## src/rtl/uart_pkg.sv

```systemverilog
// Shared types and constants for the UART receive bit sampler.
// The PARITY state is only reachable when UART_RX_PARITY_EN is defined.
package uart_pkg;

    localparam int UART_OVERSAMPLE = 16;
    localparam int UART_HALF_BIT   = 8;
    localparam int UART_DATA_BITS  = 8;

    typedef enum logic [2:0] {
        ST_IDLE,
        ST_START,
        ST_DATA,
        ST_PARITY,
        ST_STOP
    } uart_rx_state_t;

endpackage

```

## src/rtl/uart_rx_baud_tick.sv

```systemverilog
// Oversample tick generator: one tick every BAUD_DIV clocks, with a sync clear
// so the tick phase can be realigned to a detected falling edge.
module uart_rx_baud_tick #(
    parameter int BAUD_DIV = 27
) (
    input  logic clk_i,
    input  logic rst_i,
    input  logic clr_i,
    output logic tick_o
);

    localparam int CW = (BAUD_DIV > 2) ? $clog2(BAUD_DIV) : 1;
    localparam logic [CW-1:0] LAST = CW'(BAUD_DIV - 1);

    logic [CW-1:0] count_q;

    always_ff @(posedge clk_i) begin
        if (rst_i || clr_i) begin
            count_q <= '0;
        end else if (count_q == LAST) begin
            count_q <= '0;
        end else begin
            count_q <= count_q + 1'b1;
        end
    end

    assign tick_o = (count_q == LAST);

endmodule

```

## src/rtl/uart_receiver_bit_sampler.sv

```systemverilog
// UART receive bit sampler: synchroniser, start detect, 16x oversampling, LSB-first shift.
// Define UART_RX_PARITY_EN to add an even-parity bit between data and stop.
import uart_pkg::*;

module uart_receiver_bit_sampler #(
    parameter int BAUD_DIV = 27
) (
    input  logic       clk_i,
    input  logic       rst_i,
    input  logic       rx_i,
    output logic [7:0] shift_reg_data,
    output logic       load_data_out,
    output logic       frame_err_o,
    output logic       parity_err_o,
    output logic       busy_o
);

    localparam logic [3:0] HALF_LAST = 4'(UART_HALF_BIT - 1);
    localparam logic [3:0] BIT_LAST  = 4'(UART_OVERSAMPLE - 1);
    localparam logic [2:0] DATA_LAST = 3'(UART_DATA_BITS - 1);

    uart_rx_state_t state_q;
    logic [1:0]     rxSync_q;
    logic           rx_s;
    logic           armed_q;
    logic [3:0]     tickCnt_q;
    logic [2:0]     bitCnt_q;
    logic [7:0]     shiftReg_q;
    logic [7:0]     shift_d;
    logic           load_q;
    logic           frameErr_q;
    logic           tick;
    logic           startDetect;

    always_ff @(posedge clk_i) begin
        if (rst_i) begin
            rxSync_q <= 2'b00;
        end else begin
            rxSync_q <= {rxSync_q[0], rx_i};
        end
    end

    assign rx_s        = rxSync_q[1];
    assign startDetect = (state_q == ST_IDLE) && armed_q && !rx_s;
    assign shift_d     = {rx_s, shiftReg_q[7:1]};

    uart_rx_baud_tick #(
        .BAUD_DIV(BAUD_DIV)
    ) u_tick (
        .clk_i (clk_i),
        .rst_i (rst_i),
        .clr_i (startDetect),
        .tick_o(tick)
    );

`ifdef UART_RX_PARITY_EN
    logic parity_q;
    logic parityErr_q;
    logic parityBad;

    assign parityBad    = (^shiftReg_q) ^ parity_q;
    assign parity_err_o = parityErr_q;
`else
    assign parity_err_o = 1'b0;
`endif

    // Bit-timing FSM; tickCnt_q counts oversample ticks within the current bit.
    always_ff @(posedge clk_i) begin
        if (rst_i) begin
            state_q    <= ST_IDLE;
            armed_q    <= 1'b0;
            tickCnt_q  <= '0;
            bitCnt_q   <= '0;
            shiftReg_q <= '0;
            load_q     <= 1'b0;
            frameErr_q <= 1'b0;
`ifdef UART_RX_PARITY_EN
            parity_q    <= 1'b0;
            parityErr_q <= 1'b0;
`endif
        end else begin
            load_q     <= 1'b0;
            frameErr_q <= 1'b0;
`ifdef UART_RX_PARITY_EN
            parityErr_q <= 1'b0;
`endif
            case (state_q)
                ST_IDLE: begin
                    if (rx_s) begin
                        armed_q <= 1'b1;
                    end else if (armed_q) begin
                        armed_q   <= 1'b0;
                        tickCnt_q <= '0;
                        state_q   <= ST_START;
                    end
                end
                ST_START: begin
                    if (tick) begin
                        if (tickCnt_q == HALF_LAST) begin
                            tickCnt_q <= '0;
                            bitCnt_q  <= '0;
                            state_q   <= rx_s ? ST_IDLE : ST_DATA;
                        end else begin
                            tickCnt_q <= tickCnt_q + 1'b1;
                        end
                    end
                end
                ST_DATA: begin
                    if (tick) begin
                        if (tickCnt_q == BIT_LAST) begin
                            tickCnt_q  <= '0;
                            shiftReg_q <= shift_d;
                            bitCnt_q   <= bitCnt_q + 1'b1;
                            if (bitCnt_q == DATA_LAST) begin
`ifdef UART_RX_PARITY_EN
                                state_q <= ST_PARITY;
`else
                                state_q <= ST_STOP;
`endif
                            end
                        end else begin
                            tickCnt_q <= tickCnt_q + 1'b1;
                        end
                    end
                end
`ifdef UART_RX_PARITY_EN
                ST_PARITY: begin
                    if (tick) begin
                        if (tickCnt_q == BIT_LAST) begin
                            tickCnt_q <= '0;
                            parity_q  <= rx_s;
                            state_q   <= ST_STOP;
                        end else begin
                            tickCnt_q <= tickCnt_q + 1'b1;
                        end
                    end
                end
`endif
                ST_STOP: begin
                    if (tick) begin
                        if (tickCnt_q == BIT_LAST) begin
                            tickCnt_q  <= '0;
                            frameErr_q <= !rx_s;
`ifdef UART_RX_PARITY_EN
                            load_q      <= rx_s && !parityBad;
                            parityErr_q <= parityBad;
`else
                            load_q      <= rx_s;
`endif
                            state_q    <= ST_IDLE;
                        end else begin
                            tickCnt_q <= tickCnt_q + 1'b1;
                        end
                    end
                end
                default: state_q <= ST_IDLE;
            endcase
        end
    end

    assign shift_reg_data = shiftReg_q;
    assign load_data_out  = load_q;
    assign frame_err_o    = frameErr_q;
    assign busy_o         = (state_q != ST_IDLE);

endmodule
```

## config.mk

```make
export PLATFORM = asap7
export DESIGN_NAME = uart_receiver_bit_sampler
export DESIGN_NICKNAME = d
export VERILOG_FILES = /design/src/rtl/uart_pkg.sv /design/src/rtl/uart_rx_baud_tick.sv /design/src/rtl/uart_receiver_bit_sampler.sv
export SDC_FILE = /design/constraint.sdc
export NUM_CORES = 1
export LEC_CHECK = 0
export ABC_AREA = 1
export BUFFER_PORTS_ARGS = -buffer_cell BUFx2_ASAP7_75t_R
export CORE_ASPECT_RATIO = 1.1
export CORE_MARGIN = 1
export CORE_UTILIZATION = 53
export CORNER = WC
export DETAILED_ROUTE_END_ITERATION = 8
export PLACE_DENSITY = 0.79
export SLEW_MARGIN = 40
export SYNTH_ARGS = -nofsm -noshare
export SYNTH_HDL_FRONTEND = slang
export SYNTH_SLANG_ARGS = --single-unit
```

## constraint.sdc

```tcl
# times in ps, capacitances in fF
create_clock -name clk_i -period 380 [get_ports clk_i]
set_input_delay 57 -clock clk_i [delete_from_list [all_inputs] [get_ports clk_i]]
set_output_delay 57 -clock clk_i [all_outputs]
set_load 2 [all_outputs]
```

==> results of run 1 <==
-- critical path: stages, from the launching register on --
cell and delay (ps):
DFFHQNx2_ASAP7_75t_R 125, NAND2x2_ASAP7_75t_R 34, NOR2x2_ASAP7_75t_R 23, BUFx6f_ASAP7_75t_R 30
AND2x4_ASAP7_75t_R 29, INVx3_ASAP7_75t_R 10, OAI21x1_ASAP7_75t_R 18, BUFx6f_ASAP7_75t_R 37
INVx8_ASAP7_75t_R 19, NAND3x1_ASAP7_75t_R 19, AOI21x1_ASAP7_75t_R 20
-- sequential cells by signal, summed over array words and instances, names as in the netlist, 2 cells and up --
name and cells:
state_q 3, shift_reg_data 8, bitCnt_q 3, tickCnt_q 4, rxSync_q 2, u_tick.count_q 5
-- power by group through the flow --
stage | registers [mW] | clock network [mW] | logic [mW]
2_1_floorplan | 0.0744 | 0 | 0.0120
3_3_place_gp | 0.0737 | 0 | 0.0164
3_5_place_dp | 0.0737 | 0 | 0.0166
4_1_cts | 0.0709 | 0.0282 | 0.0187
5_1_grt | 0.0710 | 0.0298 | 0.0199
6_report | 0.0709 | 0.0277 | 0.0191
-- through the flow --
step           power, mW  instances  setup TNS, ps  setup WS, ps
2_1_floorplan     0.0864        180           -153         -26.4
3_3_place_gp      0.0901        260              0          1.88
3_5_place_dp      0.0903        260          -18.5         -4.77
4_1_cts            0.118        272          -41.3         -7.00
5_1_grt            0.121        278           -202         -23.0
6_report           0.118        278          -57.7         -10.4
-- cells in the mapped netlist, types with 2 or more instances --
master,n
NOR3x1_ASAP7_75t_R,2
NOR2x1_ASAP7_75t_R,20
OAI21x1_ASAP7_75t_R,12
NOR2x2_ASAP7_75t_R,2
NAND3x1_ASAP7_75t_R,7
NAND2x2_ASAP7_75t_R,2
DFFHQNx1_ASAP7_75t_R,28
XNOR2x2_ASAP7_75t_R,2
NAND3x2_ASAP7_75t_R,4
NAND2x1_ASAP7_75t_R,10
AND3x1_ASAP7_75t_R,2
AND5x1_ASAP7_75t_R,2
OA21x2_ASAP7_75t_R,9
OR3x1_ASAP7_75t_R,3
AOI21x1_ASAP7_75t_R,22
AND2x2_ASAP7_75t_R,4
XOR2x2_ASAP7_75t_R,2
INVx1_ASAP7_75t_R,31
OR4x1_ASAP7_75t_R,2
INVx5_ASAP7_75t_R,2
BUFx2_ASAP7_75t_R,5
-- cells by family (layout without fill, tap and decap cells) --
logic type / Yosys count / count (layout) / share of synthesized area (%)
buf+inv: 42 / 90 / 9.60
compound gates: 45 / 45 / 22.0
xor+xnor: 4 / 4 / 2.76
flops: 28 / 28 / 35.1
simple gates: 60 / 60 / 30.3
other cells: 1 / 1 / 0.188
-- layout by cell type, fill, tap and decap left out, types with 2 or more instances in the layout --
cell,n
OR3x1_ASAP7_75t_R,3
NOR2x2_ASAP7_75t_R,3
OA21x2_ASAP7_75t_R,9
NAND2x2_ASAP7_75t_R,3
OR4x1_ASAP7_75t_R,2
XOR2x2_ASAP7_75t_R,2
BUFx6f_ASAP7_75t_R,8
INVx3_ASAP7_75t_R,4
BUFx3_ASAP7_75t_R,2
AND2x2_ASAP7_75t_R,3
NOR3x1_ASAP7_75t_R,2
NAND3x1_ASAP7_75t_R,6
AOI21x1_ASAP7_75t_R,22
DFFHQNx2_ASAP7_75t_R,3
INVx1_ASAP7_75t_R,27
INVx2_ASAP7_75t_R,2
AND5x1_ASAP7_75t_R,2
DFFHQNx1_ASAP7_75t_R,25
NAND2x1_ASAP7_75t_R,9
XNOR2x2_ASAP7_75t_R,2
NAND3x2_ASAP7_75t_R,5
BUFx2_ASAP7_75t_R,44
OAI21x1_ASAP7_75t_R,12
NOR2x1_ASAP7_75t_R,19
-- worst max-delay path by stage --
| stage | slack (ps) | startpoint | to | depth (start not counted) |
|---|---|---|---|---|
| after floorplan | -26 | state_q[1]$_SDFFE_PP0P_ | tickCnt_q[1]$_SDFFE_PP0P_ | 8 |
| after global placement | 2 | state_q[2]$_SDFFE_PP0P_ | state_q[1]$_SDFFE_PP0P_ | 7 |
| after detailed placement | -5 | state_q[2]$_SDFFE_PP0P_ | tickCnt_q[1]$_SDFFE_PP0P_ | 9 |
| after CTS | -7 | state_q[0]$_SDFFE_PP0P_ | state_q[1]$_SDFFE_PP0P_ | 10 |
| after global routing | -23 | state_q[0]$_SDFFE_PP0P_ | tickCnt_q[2]$_SDFFE_PP0P_ | 10 |
| final | -10 | state_q[0]$_SDFFE_PP0P_ | tickCnt_q[2]$_SDFFE_PP0P_ | 10 |
-- repair_timing --
item                                    CTS  global route
gates resized for setup                  19             5
endpoints found under the setup margin   13            19
endpoints found under the hold margin     2             0
setup buffers                             6             6
hold buffers                              2             0
pin swaps                                 7             4
-- layer usage --
metal	share of wire (%)	up-vias	global-route usage, %
M1	-	661	-
M3	56	47	16.0
M6	0	0	0
M7	0	-	0
M2	37	831	14.1
M4	4.8	11	1.47
M5	2.1	0	1.96
-- cell type report --
type                       count  share of cell area [%]
clock buffer                   4                   0.995
inverter                      36                    6.57
multi-input combinational    109                    44.8
sequential                    28                    28.0
tap                           50                    4.98
tie                            1                   0.149
timing repair buffer          50                    14.5
==> impl_metrics.yaml, run 1 <==
power_and_ir_drop:
  ir_worst_vdd_mv: 1.41
  pwr-share-comb_pct: 16.2
  seq_power_share_pct: 60.2
  power.leakage_nw: 411
  cellPowerDensity_nw_per_um2: 4010
  clock_power_share_pct: 23.5
  switching_share_pct: 26.6
  power.switching_mw: 0.0313
  internal_power_mw: 0.0859
detailed_routing:
  route.m4.wl_um: 18
  drt-total-wl_um: 377
  detailedRoute.firstIterationViolations: 24
  drtAntennaViolNets: 0
  m2Wirelength_um: 138
  wl_per_cell_um: 1.36
  avgViaCountPerCell: 5.58
  detail_route.first_pass.iterations: 3
  vias: 1550
  m3WireLength_um: 212
  remaining_drc_errors: 0
synth:
  synth.distinct_cells: 28
  synth.avg_cell_area_sq_um: 0.129
  synthesis.area_sq_um: 23.2
  synthCells: 180
  synth_top_cell_by_area: "DFFHQNx1_ASAP7_75t_R"
  synth_flop_cell: "DFFHQNx1_ASAP7_75t_R"
  postSynth.asyncResetShare_pct: 0
  post_synth_main_area_contributors: "DFFHQNx1_ASAP7_75t_R 35%, AOI21x1_ASAP7_75t_R 11%, NOR2x1_ASAP7_75t_R 7.5%, OAI21x1_ASAP7_75t_R 6.0%, INVx1_ASAP7_75t_R 5.8%"
  synth.ff_latch_count: 28
  synth_sequential_area_ratio_pct: 35.1
  synthesis.nets: 183
  synth.top_cell.area_share_pct: 35.1
  yosys_warnings: 1
global_route:
  grt-ovfl-total: 0
  grt_first_pass_wirelength_um: 666
  globalRouteTotalUtil_pct: 7.00
  first_global_vias: 1579
  largest_net_degree_at_the_start_of_global_routing: 17
setup_path:
  crit_path_max_fanout: 6
  r2r_end: "tickCnt_q[2]$_SDFFE_PP0P_"
  critical_path_start_type: "flip-flop"
  data_arrival_time_of_the_critical_path_ps: 444
  timing.critical_path.to_type: "flip-flop"
  timing.setup.critical_path_class: "reg -> reg"
  timing.reg2reg.setup_slack_ps: -10
  cp_required_ps: 433
  crit-reg2reg-launch: "state_q[0]$_SDFFE_PP0P_"
  r2r_cells: 10
sta:
  post-route-worst-setup-slack_ps: -10.4
  timing.hold.ws_ps: 17.3
  rsz_0062_raised_after_global_routing: "true"
  final.min_clock_period_ps: 390
  timing.final.max_slew_violations: 0
  peak_freq_ghz: 2.56
  min_period_over_period_pct: 103
  worst_slew_margin_pct: 55.4
  clock-skew-final_ps: 8.19
  report.final.hold_viol_count: 0
  final-setup-viol-count: 8
  max_slew.worst_pin.slew_ps: 143
flow_run:
  drv.max_cap_violation_count: 0
final_layout:
  syn_to_final_growth_pct: 26.1
  fill_cells: 196
  final_nets: 232
  antenna_cells: 0
  final_cell_area_sq_um: 29.3
  multi_input_comb_area_sq_um: 13.1
  post-route-util_pct: 69.3
  seq_area_sq_um: 8.21
  drive_gt1_share_pct: 41.7
worst_hold_path:
  min-delay-start: "rst_i"
  holdPathStages: 3
  hold_path_class: "in -> reg"
  worstHoldEndpoint: "rxSync_q[1]$_SDFF_PP0_"
floorplanning:
  chipWidth_um: 8.31
  fp.dieH_um: 8.94
  rows: 25
  boundaryPins: 15
  core_sq_um: 42.3
  die_area_sq_um: 74.4
  initial_util_pct: 55.0
placement:
  io_buffer_count: 13
  dpl-instance-area_sq_um: 27.2
  gpl.final_weighted_congestion: 0.483
  post-dp-hpwl_um: 291
clock_tree:
  clock-sinks: 28
  tritoncts: "done"
  cts.htree.levels: 1
  max-clock-path-buffers: 2
  insertion_delay_ps: 76
  cts_made_buffers: 3
  cts_root_buffer: "BUFx2_ASAP7_75t_R"
  clk_pin_slew_ps: 70
run_status:
  run_status: "complete, but fails checks"
  violations_in_the_final_reports: "setup timing"
Power figures use the tool's default switching activity.
==> run 2: changes to the inputs <==
==> constraint.sdc (replaced) <==
# times in ps, capacitances in fF
create_clock -name clk_i -period 380 [get_ports clk_i]
set_input_delay 76 -clock clk_i [delete_from_list [all_inputs] [get_ports clk_i]]
set_output_delay 76 -clock clk_i [all_outputs]
set_load 2 [all_outputs]
==> impl_metrics.yaml, run 2 (synthesis results as in run 1) <==
power_and_ir_drop:
  ir_worst_vdd_mv: 1.36
  switching_share_pct: 27.5
  power.leakage_nw: 405
  seq_power_share_pct: 59.6
  cellPowerDensity_nw_per_um2: 4030
  internal_power_mw: 0.0858
  pwr-share-comb_pct: 16.5
  clock_power_share_pct: 23.9
  power.switching_mw: 0.0327
global_route:
  grt_first_pass_wirelength_um: 625
  first_global_vias: 1555
  largest_net_degree_at_the_start_of_global_routing: 17
  globalRouteTotalUtil_pct: 6.67
  grt-ovfl-total: 0
detailed_routing:
  avgViaCountPerCell: 5.60
  wl_per_cell_um: 1.41
  remaining_drc_errors: 0
  drt-total-wl_um: 387
  detailedRoute.firstIterationViolations: 39
  detail_route.first_pass.iterations: 3
  vias: 1540
  drtAntennaViolNets: 0
final_layout:
  syn_to_final_growth_pct: 26.9
  antenna_cells: 0
  final_cell_area_sq_um: 29.5
  layout.cells.most_common: "BUFx2_ASAP7_75t_R"
  post-route-util_pct: 69.8
  fill_cells: 227
  most-common-layout-cells: "39 x BUFx2_ASAP7_75t_R, 29 x INVx1_ASAP7_75t_R, 25 x DFFHQNx1_ASAP7_75t_R"
  largest_register_ffs: 8
  drive_gt1_share_pct: 40.9
  final_nets: 229
clock_tree:
  clock-sinks: 28
  cts_hold_buf: 0
  max-clock-path-buffers: 2
  cts_made_buffers: 3
  cts.htree.levels: 1
  tritoncts: "done"
  cts_root_buffer: "BUFx2_ASAP7_75t_R"
  insertion_delay_ps: 78
  clk_pin_slew_ps: 73
setup_path:
  timing.setup.critical_path_class: "reg -> reg"
  data_arrival_time_of_the_critical_path_ps: 455
  cpMaxStageDelayCell: "DFFHQNx2_ASAP7_75t_R"
  timing.critical_path.buf_inv: 4
  critical_path_start_type: "flip-flop"
  timing.critical_path.to_type: "flip-flop"
  critPathTopFamily: "flip-flops"
  critPathMaxStageDelay_ps: 118
  critical_path.cell_chain: "NAND2x2 -> NOR2x2 -> BUFx2 -> AND2x2 -> INVx2 -> OAI21x1 -> BUFx6f -> INVx8 -> NAND3x2 -> AOI21x1"
  crit_path_max_fanout: 6
  cp_required_ps: 441
sta:
  final.min_clock_period_ps: 395
  rsz_0062_raised_after_global_routing: "true"
  final-setup-viol-count: 19
  worst_slew_margin_pct: 53.0
  peak_freq_ghz: 2.53
  clock-skew-final_ps: 9.10
  report.final.hold_viol_count: 0
  post-route-worst-setup-slack_ps: -14.6
  timing.final.max_slew_violations: 0
  min_period_over_period_pct: 104
  timing.hold.ws_ps: 9.35
  max_slew.worst_pin.slew_ps: 150
  setup-tns-final_ps: -148
floorplanning:
  boundaryPins: 15
  core_sq_um: 42.3
  initial_util_pct: 55.0
  fp.dieH_um: 8.94
  chipWidth_um: 8.31
  die_area_sq_um: 74.4
  rows: 25
flow_run:
  drv.max_cap_violation_count: 0
run_status:
  run_status: "complete, but fails checks"
  violations_in_the_final_reports: "setup timing"
placement:
  gpl.final_weighted_congestion: 0.492
  io_buffer_count: 13
  post-dp-hpwl_um: 294
  dpl-instance-area_sq_um: 27.1
worst_hold_path:
  hold_path_class: "in -> reg"
[run 2: cell types whose count changed in the layout (fill, tap and decap cells not counted), moves of 2 or more]
cell	change
BUFx2_ASAP7_75t_R	-5
NAND3x1_ASAP7_75t_R	-4
NAND3x2_ASAP7_75t_R	+4
INVx3_ASAP7_75t_R	-3
INVx1_ASAP7_75t_R	+2
[run 2: worst paths after layout]
path / startpoint / slack (ps) / depth (start not counted) / to
worst min-delay path: rst_i / 9 / 2 / rxSync_q[1]$_SDFF_PP0_
worst min register to register: rxSync_q[0]$_SDFF_PP0_ / 72 / 1 / rxSync_q[1]$_SDFF_PP0_
worst max register to register: state_q[0]$_SDFFE_PP0P_ / -15 / 10 / state_q[1]$_SDFFE_PP0P_
worst max-delay path: state_q[0]$_SDFFE_PP0P_ / -15 / 10 / state_q[1]$_SDFFE_PP0P_
[run 2: area by class of cell]
cell class	instances	area (sq um)	area share, %
Clock buffer	4	0.292	0.989
Inverter	36	1.88	6.38
Multi-Input combinational cell	109	13.5	45.8
Sequential cell	28	8.21	27.8
Tap cell	50	1.46	4.94
Tie cell	1	0.0437	0.148
Timing Repair Buffer	47	4.10	13.9
[run 2: through the flow]
step                      cells  setup WS (ps)  total power [mW]
after global routing        275          -29.4             0.122
after global placement      260          -3.95            0.0900
after detailed placement    260          -6.19            0.0903
after CTS                   271          -15.1             0.118
final                       275          -14.6             0.119
after floorplan             180          -26.4            0.0864
[run 2: worst register-to-register path, stage by stage (launching register included)]
cell,delay (ps)
DFFHQNx2_ASAP7_75t_R,118
NAND2x2_ASAP7_75t_R,34
NOR2x2_ASAP7_75t_R,22
BUFx2_ASAP7_75t_R,37
AND2x2_ASAP7_75t_R,35
INVx2_ASAP7_75t_R,13
OAI21x1_ASAP7_75t_R,19
BUFx6f_ASAP7_75t_R,37
INVx8_ASAP7_75t_R,24
NAND3x2_ASAP7_75t_R,20
AOI21x1_ASAP7_75t_R,20
[run 2: power by group through the flow]
| stage | clock [mW] | combinational [mW] | sequential (mW) |
|---|---|---|---|
| after floorplan | 0 | 0.0120 | 0.0744 |
| after global placement | 0 | 0.0163 | 0.0737 |
| after detailed placement | 0 | 0.0166 | 0.0737 |
| after CTS | 0.0290 | 0.0177 | 0.0709 |
| after global routing | 0.0307 | 0.0204 | 0.0710 |
| final | 0.0284 | 0.0196 | 0.0709 |
[run 2: repair_timing]
item / CTS / global route
resized for setup: 12 / 15
gates cloned: 0 / 1
pin swaps: 5 / 11
setup buffers: 7 / 3
setup endpoints to repair: 13 / 19
endpoints found under the hold margin: 0 / 0
[run 2: metal layers]
layer  part of all wire (%)  vias up  GRT usage (%)  wire, um
M7                        0        -              0         0
M4                      3.9       11           1.36        15
M2                       36      837           11.7       141
M1                        -      650              -         -
M5                      3.4        0           2.68        13
M3                       56       42           16.2       215
M6                        0        0              0         0
==> run 3: changes to the inputs <==
--- a/config.mk
+++ b/config.mk
@@ -7,13 +7,14 @@
 export LEC_CHECK = 0
 export ABC_AREA = 1
 export BUFFER_PORTS_ARGS = -buffer_cell BUFx2_ASAP7_75t_R
+export CAP_MARGIN = 20
 export CORE_ASPECT_RATIO = 1.1
 export CORE_MARGIN = 1
 export CORE_UTILIZATION = 53
 export CORNER = WC
 export DETAILED_ROUTE_END_ITERATION = 8
 export PLACE_DENSITY = 0.79
-export SLEW_MARGIN = 40
+export SETUP_SLACK_MARGIN = 30.0
 export SYNTH_ARGS = -nofsm -noshare
 export SYNTH_HDL_FRONTEND = slang
 export SYNTH_SLANG_ARGS = --single-unit
==> impl_metrics.yaml, run 3 (synthesis results as in run 1) <==
setup_path:
  cp_required_ps: 304
  critical_path_start_type: "flip-flop"
  crit_path_max_fanout: 2
  data_arrival_time_of_the_critical_path_ps: 321
  timing.setup.critical_path_class: "reg -> out"
  timing.critical_path.to_type: "output port"
  critPathMaxStageDelay_ps: 122
  cpMaxStageDelayCell: "DFFHQNx2_ASAP7_75t_R"
  critical_path.cell_chain: "NAND2x2 -> NOR2x2 -> BUFx6f -> INVx4 -> BUFx6f"
  cp_common_cell: "BUFx6f_ASAP7_75t_R"
sta:
  max_slew.worst_pin.slew_ps: 109
  min_period_over_period_pct: 105
  post-route-worst-setup-slack_ps: -17.3
  final.min_clock_period_ps: 397
  final-setup-viol-count: 8
  clock-skew-final_ps: 9.00
  peak_freq_ghz: 2.52
  timing.final.max_slew_violations: 0
  rsz_0062_raised_after_global_routing: "true"
  worst_slew_margin_pct: 66.1
  report.final.hold_viol_count: 0
final_layout:
  layout.cells.most_common: "BUFx2_ASAP7_75t_R"
  final-instance-count-excl-fill: 282
  multi_input_comb_area_sq_um: 13.4
  largest_register_ffs: 8
  seq_area_sq_um: 8.21
  drive_gt1_share_pct: 44.8
  most-common-layout-cells: "42 x BUFx2_ASAP7_75t_R, 25 x INVx1_ASAP7_75t_R, 25 x DFFHQNx1_ASAP7_75t_R"
  final_cell_area_sq_um: 30.0
  final_nets: 236
  antenna_cells: 0
  fill_cells: 209
  syn_to_final_growth_pct: 29.3
worst_hold_path:
  hold_path_class: "in -> reg"
power_and_ir_drop:
  power.leakage_nw: 434
  cellPowerDensity_nw_per_um2: 3970
  post-layout-total-power_mw: 0.119
  ir_worst_vdd_mv: 1.29
clock_tree:
  cts_root_buffer: "BUFx2_ASAP7_75t_R"
  insertion_delay_ps: 81
  cts.htree.levels: 1
  cts_made_buffers: 3
  tritoncts: "done"
  clk_pin_slew_ps: 75
  cts_hold_buf: 0
  max-clock-path-buffers: 2
  clock-sinks: 28
floorplanning:
  chipWidth_um: 8.31
  die_area_sq_um: 74.4
  core_sq_um: 42.3
  fp.dieH_um: 8.94
  rows: 25
  initial_util_pct: 55.0
  boundaryPins: 15
detailed_routing:
  drtAntennaViolNets: 0
  wl_per_cell_um: 1.54
  avgViaCountPerCell: 5.84
  detailedRoute.firstIterationViolations: 10
  detail_route.first_pass.iterations: 2
  drt-total-wl_um: 433
  vias: 1646
  remaining_drc_errors: 0
global_route:
  first_global_vias: 1633
  globalRouteTotalUtil_pct: 7.74
  grt-ovfl-total: 0
  grt_first_pass_wirelength_um: 717
  largest_net_degree_at_the_start_of_global_routing: 17
placement:
  dpl-instance-area_sq_um: 27.0
  gpl.final_weighted_congestion: 0.532
  io_buffer_count: 13
  post-dp-hpwl_um: 306
  placed_cells_incl_taps: 259
run_status:
  run_status: "complete, but fails checks"
  violations_in_the_final_reports: "setup timing"
flow_run:
  drv.max_cap_violation_count: 0
==> run 3: worst max-delay path: cells and delay by family, from the launching register on <==
family,cells,cell delay [ps]
and+or+nand+nor,2,56
DFF,1,122
buffers and inverters,3,62
==> run 3: power by group <==
group | switching, mW | internal [mW] | total, mW
sequential | 0.00100 | 0.0698 | 0.0709
clock | 0.0217 | 0.00745 | 0.0291
combinational | 0.0113 | 0.00775 | 0.0194
total | 0.0340 | 0.0850 | 0.119
==> run 3: metrics by stage <==
stage / util, % / hold slack, ps / worst slack (ps) / TNS [ps]
finish: 71.1 / 15.3 / -17.3 / -71.6
global route: 71.1 / 12.5 / -25.3 / -169
CTS: 69.2 / 16.6 / -13.1 / -58.0
detailed placement: 63.9 / 73.5 / -5.08 / -15.1
global placement: 63.9 / 74.2 / 2.06 / 0
floorplan: - / 71.7 / -26.4 / -153
==> run 3: final cells by class <==
class                      count  area share (%)
inverter                      36            6.45
tie                            1           0.146
clock buffer                   3           0.728
multi-input combinational    109            44.5
tap                           50            4.85
sequential                    28            27.3
clock inverter                 1           0.243
timing repair buffer          54            15.8
==> run 3: path summary, 6_finish.rpt <==
path | start | end | slack, ps | cells past startpoint
min | rx_i | rxSync_q[0]$_SDFF_PP0_ | 15 | 2
max | state_q[2]$_SDFFE_PP0P_ | busy_o | -17 | 5
min reg2reg | rxSync_q[0]$_SDFF_PP0_ | rxSync_q[1]$_SDFF_PP0_ | 72 | 1
max reg2reg | state_q[0]$_SDFFE_PP0P_ | tickCnt_q[3]$_SDFFE_PP0P_ | -12 | 9
==> run 3: metal layers <==
metal | share of wire (%) | vias to the layer above | GRT usage (%) | wire, um
M4 | 4.8 | 15 | 1.75 | 21
M5 | 3.2 | 0 | 2.08 | 14
M1 | - | 667 | - | -
M6 | 0 | 0 | 0 | 0
M7 | 0 | - | 0 | 0
M2 | 35 | 916 | 15.2 | 152
M3 | 56 | 48 | 18.1 | 244
==> run 3: repair_timing <==
action | 4_1_cts | 5_1_grt
endpoints found under the setup margin | 21 | 26
gates cloned | 1 | 0
pin swaps | 17 | 20
setup buffers | 14 | 4
resized for setup | 26 | 13
